$ cat src/rtl/glitch_seq.sv
// rtl/glitch_seq.sv - multi-pulse glitch sequencer driving the VCC select switch
module glitch_seq #(
    parameter int DELAY_W        = 16,
    parameter int WIDTH_W        = 8,
    parameter int GAP_W          = 16,
    parameter int MAX_PULSES     = 4,
    parameter int OUT_ACTIVE_LOW = 0,
    localparam int CNT_W         = $clog2(MAX_PULSES + 1)
) (
    input  logic               clk,
    input  logic               rst_n,
    input  logic               arm,
    input  logic               abort,
    input  logic               trig_sel,
    input  logic               trigger,
    input  logic [DELAY_W-1:0] delay_in,
    input  logic [WIDTH_W-1:0] width_in,
    input  logic [GAP_W-1:0]   gap_in,
    input  logic [CNT_W-1:0]   count_in,
    output logic               glitch_out,
    output logic               busy,
    output logic               armed,
    output logic               done
);

    localparam int CW_A = (DELAY_W > WIDTH_W) ? DELAY_W : WIDTH_W;
    localparam int CW   = (CW_A > GAP_W) ? CW_A : GAP_W;
    localparam logic INV = (OUT_ACTIVE_LOW != 0);

    localparam logic [2:0] S_IDLE  = 3'd0;
    localparam logic [2:0] S_ARMED = 3'd1;
    localparam logic [2:0] S_DELAY = 3'd2;
    localparam logic [2:0] S_PULSE = 3'd3;
    localparam logic [2:0] S_GAP   = 3'd4;

    logic [2:0]         state_q, state_d;
    logic [CW-1:0]      cnt_q, cnt_d;
    logic [DELAY_W-1:0] delay_q, delay_d;
    logic [WIDTH_W-1:0] width_q, width_d;
    logic [GAP_W-1:0]   gap_q, gap_d;
    logic [CNT_W-1:0]   rem_q, rem_d;
    logic               glitch_q, glitch_d;
    logic               done_q, done_d;
    logic [2:0]         sync_q;
    logic               rise;

    // Two synchroniser stages plus an edge flop; runs regardless of state.
    always_ff @(posedge clk or negedge rst_n) begin
        if (!rst_n) begin
            sync_q <= '0;
        end else begin
            sync_q <= {sync_q[1:0], trigger};
        end
    end

    assign rise = sync_q[1] & ~sync_q[2];

    always_comb begin
        state_d  = state_q;
        cnt_d    = cnt_q;
        delay_d  = delay_q;
        width_d  = width_q;
        gap_d    = gap_q;
        rem_d    = rem_q;
        glitch_d = glitch_q;
        done_d   = 1'b0;
        if (abort) begin
            state_d  = S_IDLE;
            glitch_d = 1'b0;
        end else begin
            case (state_q)
                S_IDLE: begin
                    if (arm && (count_in != '0)) begin
                        delay_d = delay_in;
                        // Zero width/gap are stored as one cycle so the counters never underflow.
                        width_d = (width_in == '0) ? WIDTH_W'(1) : width_in;
                        gap_d   = (gap_in == '0) ? GAP_W'(1) : gap_in;
                        rem_d   = (count_in > CNT_W'(MAX_PULSES)) ? CNT_W'(MAX_PULSES) : count_in;
                        if (trig_sel) begin
                            state_d = S_DELAY;
                            cnt_d   = CW'(delay_in);
                        end else begin
                            state_d = S_ARMED;
                        end
                    end
                end
                S_ARMED: begin
                    if (rise) begin
                        state_d = S_DELAY;
                        cnt_d   = CW'(delay_q);
                    end
                end
                S_DELAY: begin
                    if (cnt_q == '0) begin
                        state_d  = S_PULSE;
                        glitch_d = 1'b1;
                        cnt_d    = CW'(width_q) - CW'(1);
                    end else begin
                        cnt_d = cnt_q - CW'(1);
                    end
                end
                S_PULSE: begin
                    if (cnt_q == '0) begin
                        glitch_d = 1'b0;
                        if (rem_q > CNT_W'(1)) begin
                            state_d = S_GAP;
                            rem_d   = rem_q - CNT_W'(1);
                            cnt_d   = CW'(gap_q) - CW'(1);
                        end else begin
                            state_d = S_IDLE;
                            done_d  = 1'b1;
                        end
                    end else begin
                        cnt_d = cnt_q - CW'(1);
                    end
                end
                S_GAP: begin
                    if (cnt_q == '0) begin
                        state_d  = S_PULSE;
                        glitch_d = 1'b1;
                        cnt_d    = CW'(width_q) - CW'(1);
                    end else begin
                        cnt_d = cnt_q - CW'(1);
                    end
                end
                default: begin
                    state_d  = S_IDLE;
                    glitch_d = 1'b0;
                end
            endcase
        end
    end

    always_ff @(posedge clk or negedge rst_n) begin
        if (!rst_n) begin
            state_q  <= S_IDLE;
            cnt_q    <= '0;
            delay_q  <= '0;
            width_q  <= '0;
            gap_q    <= '0;
            rem_q    <= '0;
            glitch_q <= 1'b0;
            done_q   <= 1'b0;
        end else begin
            state_q  <= state_d;
            cnt_q    <= cnt_d;
            delay_q  <= delay_d;
            width_q  <= width_d;
            gap_q    <= gap_d;
            rem_q    <= rem_d;
            glitch_q <= glitch_d;
            done_q   <= done_d;
        end
    end

    assign glitch_out = glitch_q ^ INV;
    assign busy       = (state_q != S_IDLE);
    assign armed      = (state_q == S_ARMED);
    assign done       = done_q;

endmodule

$ cat config.mk
export PLATFORM = asap7
export DESIGN_NAME = glitch_seq
export DESIGN_NICKNAME = d
export VERILOG_FILES = /design/src/rtl/glitch_seq.sv
export SDC_FILE = /design/constraint.sdc
export NUM_CORES = 1
export LEC_CHECK = 0
export ABC_AREA = 1
export BUFFER_PORTS_ARGS = -buffer_cell BUFx2_ASAP7_75t_R
export CORE_ASPECT_RATIO = 0.8
export CORE_MARGIN = 1.5
export CORE_UTILIZATION = 55
export CORNER = TC
export CTS_BUF_LIST = BUFx4_ASAP7_75t_R
export DETAILED_ROUTE_END_ITERATION = 8
export GPL_ROUTABILITY_DRIVEN = 0
export PLACE_DENSITY = 0.77
export SLEW_MARGIN = 0
export SYNTH_ARGS = -nofsm -noshare
export SYNTH_HDL_FRONTEND = slang
export SYNTH_SLANG_ARGS = --single-unit
export TNS_END_PERCENT = 100
$ cat constraint.sdc
# times in ps, capacitances in fF
create_clock -name clk -period 460 [get_ports clk]
set_input_delay 138 -clock clk [delete_from_list [all_inputs] [get_ports clk]]
set_output_delay 138 -clock clk [all_outputs]
set_load 1 [all_outputs]
---- Word-level counts from Yosys, hierarchy flattened ----
Index checks and enable logic that the tools add are counted.
storage, ports and cells
  word-level logic and storage cells ...... 79
  memory bits (read-only) ................. 0
  memory bits (writable) .................. 0
  memories ................................ 0
  output and inout port bits .............. 4
  register bits after elaboration ......... 67
  latch bits .............................. 0
cells by class
  bitwise gates (word level) .............. 3
  muxes and demuxes ....................... 30
  $lt $le $gt $ge ......................... 2
  reductions and logical operators ........ 16
  add/sub/neg operators ................... 4
  shifts and indexed selects .............. 0
  equality and inequality tests ........... 15
  multiply operators ...................... 0
  divide/modulo/power cells ............... 0
operators by type and width
  operator                                                                number
  16-bit 2-to-1 mux                                                       7
  16-bit one-hot mux with 4 select lines                                  1
  16-bit zero test                                                        2
  16-bit by 1-bit subtractor with 16-bit output (second input constant)   2
  3-bit 2-to-1 mux                                                        10
  3-bit one-hot mux with 4 select lines                                   1
  3-bit != test (second input constant)                                   3
  8-bit by 1-bit subtractor with 9-bit output (second input constant)     1
  8-bit zero test                                                         1
  8-bit 2-to-1 mux                                                        1
  2-bit != test (second input constant)                                   4
  1-bit 2-to-1 mux                                                        7
  3-bit by 2-bit equality test with 1-bit output (second input constant)  2
  3-bit one-hot mux with 2 select lines                                   1
  3-bit AND reduction                                                     2
  6-bit AND reduction                                                     1
  3-bit nonzero test                                                      2
  5-bit AND reduction                                                     1
  2-bit by 1-bit != test with 1-bit output (second input constant)        2
  4-bit AND reduction                                                     1
  4-bit nonzero test                                                      1
  2-bit OR reduction                                                      2
  3-bit by 1-bit equality test with 1-bit output (second input constant)  1
  3-bit equality test (second input constant)                             1
  other kinds (12)                                                        13

---- Depth between registers and ports, before layout ----
  word-level depth ........................ 5
  depth in mapped cells ................... 10
  mapped depth without buffers ............ 9

---- Worst setup path after synthesis ----
Ideal clock, no wire load.
  path kind ............................... input-to-reg
  from .................................... input count_in[0]
  to ...................................... register cnt_q[2]
  setup slack ............................. 122.9 ps
  library setup time ...................... 23.7 ps
  data arrival time ....................... 313.4 ps
  stages on the path ...................... 9
  cell sequence ........................... OR2x2 -> OAI21x1 -> AOI21x1 -> NAND2x1 -> AOI21x1 -> BUFx6f -> BUFx12f -> OA21x2 -> AOI21x1
on the way
  longest elaborated chain between the ends .. 4
RTL lines
  what                           RTL line  text
  from (decl)                    19        input logic [CNT_W-1:0] count_in,
  3-bit nonzero test             73        if (arm && (count_in != '0)) begin
  1-bit logical AND              73
  2-bit != test (no line)        -
  6-bit AND reduction (no line)  -
  to (signal assigned)           146       cnt_q <= cnt_d;
  to (decl)                      37        logic [CW-1:0] cnt_q, cnt_d;
Every way passes these cells.
A chain may end at the register's enable or synchronous reset.

---- Final worst setup path ----
  from .................................... register cnt_q[0]
  to ...................................... register cnt_q[5]
on the way
  longest elaborated chain between the ends .. 3
  elaborated cells between the ends (all ways) .. 7
  those cells by class .................... add/sub: 1; eq/ne: 1; mux: 3; reduce/logical: 2
RTL lines
  what                                                                               RTL line  text
  16-bit by 1-bit subtractor with 16-bit output or 16-bit zero test (tied branches)  -
  16-bit 2-to-1 mux (tied with other cells)                                          103       if (cnt_q == '0) begin
  16-bit one-hot mux with 4 select lines or 6-bit AND reduction (tied branches)      -
Parallel ways exist; a longest one is shown, timed or not.

==> flow_metrics.tcl <==
set metrics [dict create \
    crit_arrival_ps 431 \
    clk_pin_slew_ps 22 \
    grt_pass1_wl_um 2250 \
    slew_headroom 0.509 \
    crit_path_frequent_cell "AOI21x1" \
    timing.fmax_mhz 2590 \
    numCtsBuffers 9 \
    finalClockSkew_ps 4.59 \
    path_cells "NAND2x2 -> NOR2x2 -> NAND3x2 -> NOR3x2 -> AOI21x1 -> INVx2 -> AND2x2 -> AOI21x1" \
    ant_nets 0 \
    irDropWorstVdd_v 0.00354 \
    io_buffers 52 \
    ys_seq_area_frac 0.350 \
    vias 5077 \
    slowest_stage "DFFASRHQNx1" \
    yosys.area.top_type "DFFASRHQNx1" \
    synth_top_area_share 0.350 \
    cp.required_ps 505 \
    synth_seq_cells 67 \
    crit_path_max_incr_delay_ps 83 \
    worst_path_dominant_cell_family "simple AND/OR/NAND/NOR gates" \
    design_area_um2 81.6 \
    status "finished clean" \
    start_kind "flop" \
    wl_m2_um 533 \
    post-route-period-util 0.839 \
    row_count 37 \
    power.density_nw_per_um2 13300 \
    clock_sinks 67 \
    m3_length_um 649 \
    tightest_slew_ps 157 \
    wl_m4_um 139 \
    grt_pass1_vias 4708 \
    cts_resized 0 \
    ctsLongestPathBuffers 2 \
    tritoncts "done" \
    drt-pass1-iter-count 3 \
    drc 0 \
    cts.root.buffer_cell "BUFx4" \
    die_w_um 15.8 \
    dieArea_um2 210 \
    nNetsFinal 717 \
    drt_wl_total_um 1370 \
    hold_viol 0 \
    n_antenna_cell 0 \
    tns_ps 0 \
    synth.distinct_cells 34 \
    drive_gt1_frac 0.226 \
    htreeDepth 3 \
    core_um2 128 \
    yosysWarnings 1 \
    drt-initial-drc-count 81 \
    gr-total-overflow 0 \
    die_h_um 13.3 \
    pin_count 53 \
    final_cell_mix "NOR2x1, NAND2x1, DFFASRHQNx1, TIEHIx1, INVx1" \
    rsz0062_at_grt "no" \
    slew_viol_final 0 \
    syn_to_final_growth_pct 12.6 \
    place_area_um2 80.2 \
    vias_per_cell 6.81 \
    cap_viol_max_count 0 \
    grt.total_usage 0.0822 \
    wl_per_cell_um 1.84 \
    netlist_area_um2 72.5 \
    cts_setup_buffers 0 \
    start_util 0.567 \
    leakagePower_uw 0.0509 \
    grt_max_degree 38 \
    path_class "reg -> reg" \
    cp-end-kind "flop" \
    synthTopCellsByArea "DFFASRHQNx1, NOR2x1, NAND2x1, AOI21x1, AO21x1" \
    syn_avg_cell_area_um2 0.132 \
    synthCells 551 \
    period_needed_ps 386 \
    final_core_util 0.638 \
    clock_latency_ps 64 \
    dp_hpwl_um 1070 \
    final_common_cell "NOR2x1" \
    ctsHoldBuffers 0 \
    crit_fanout 13 \
    hold_class "reg -> reg" \
    crit_buf_inv 1 \
    setup_viol 0 \
]
[per-stage QoR]
step / hold WS [ps] / worst slack, ps / instances / total power, µW
4_1_cts: 43.6 / 78.5 / 746 / 1090
3_5_place_dp: 47.4 / 55.0 / 731 / 983
5_1_grt: 45.4 / 61.2 / 746 / 1130
2_1_floorplan: 46.6 / 123 / 617 / 919
3_3_place_gp: 46.7 / 60.9 / 731 / 973
6_report: 43.3 / 73.9 / 746 / 1090
[cells by family (layout without fill, tap and decap cells)]
logic type | after synthesis | after routing | synth area share
buffers and inverters | 82 | 137 | 0.0660
other | 1 | 67 | 0.000603
DFF | 67 | 67 | 0.350
AOI/OAI and AO/OA | 165 | 165 | 0.249
and+or+nand+nor | 214 | 214 | 0.286
xor gates and xnor gates | 22 | 22 | 0.0487
[synth_stat cells]
master,count
NAND2x2,4
OR4x1,4
AND2x2,16
NAND2x1,67
AOI22x1,13
NOR2x1,81
NOR2x2,6
AO21x1,54
BUFx4f,3
INVx1,59
BUFx3,2
TIEHIx1,1
XNOR2x2,8
NAND3x1,6
NOR3x1,3
OR2x2,6
OA211x2,1
INVx2,3
OR3x1,5
XOR2x2,14
AND3x1,7
AO22x1,6
BUFx12f,1
AOI211x1,2
DFFASRHQNx1,67
AND4x1,5
NAND3x2,1
AOI21x1,43
OA21x2,16
NOR3x2,2
BUFx2,11
OAI21x1,30
BUFx6f,3
OR5x1,1
[path summary, 6_finish.rpt]
check                      startpoint          to  slack, ps  cells past startpoint
max in group asynchronous       rst_n  delay_q[5]        261                      2
min in group asynchronous       rst_n   sync_q[0]         94                      1
min                         sync_q[0]   sync_q[1]         43                      1
max                          cnt_q[0]    cnt_q[5]         74                      8
max reg2reg                  cnt_q[0]    cnt_q[5]         74                      8
min reg2reg                 sync_q[0]   sync_q[1]         43                      1
[per-layer routing]
metal	vias to the layer above	global-route usage	share of wire
M1	1968	-	-
M2	2790	0.196	0.39
M3	276	0.157	0.47
M4	43	0.0270	0.10
M5	0	0.0228	0.034
M6	0	0	0
M7	-	0	0
[layout make-up]
class,instances,area (µm²)
multi-input combinational,401,42.3
sequential,67,25.4
inverter,62,2.76
fill,671,46.2
timing repair buffer,60,4.72
clock inverter,4,0.248
tap,74,2.16
tie,67,2.93
clock buffer,11,1.12
[power by group]
group	switching (µW)	internal (µW)	leakage (µW)
logic	325	275	0.0377
clock network	61.0	45.2	0.00154
registers	101	279	0.0116
total	487	600	0.0509
[registers in the layout, summed over array words and instances (netlist names)]
signal,flops
width_q,8
state_q,3
rem_q,3
done,1
gap_q,16
cnt_q,16
sync_q,3
glitch_out,1
delay_q,16
Note: power is estimated with default switching activity, not from simulation.
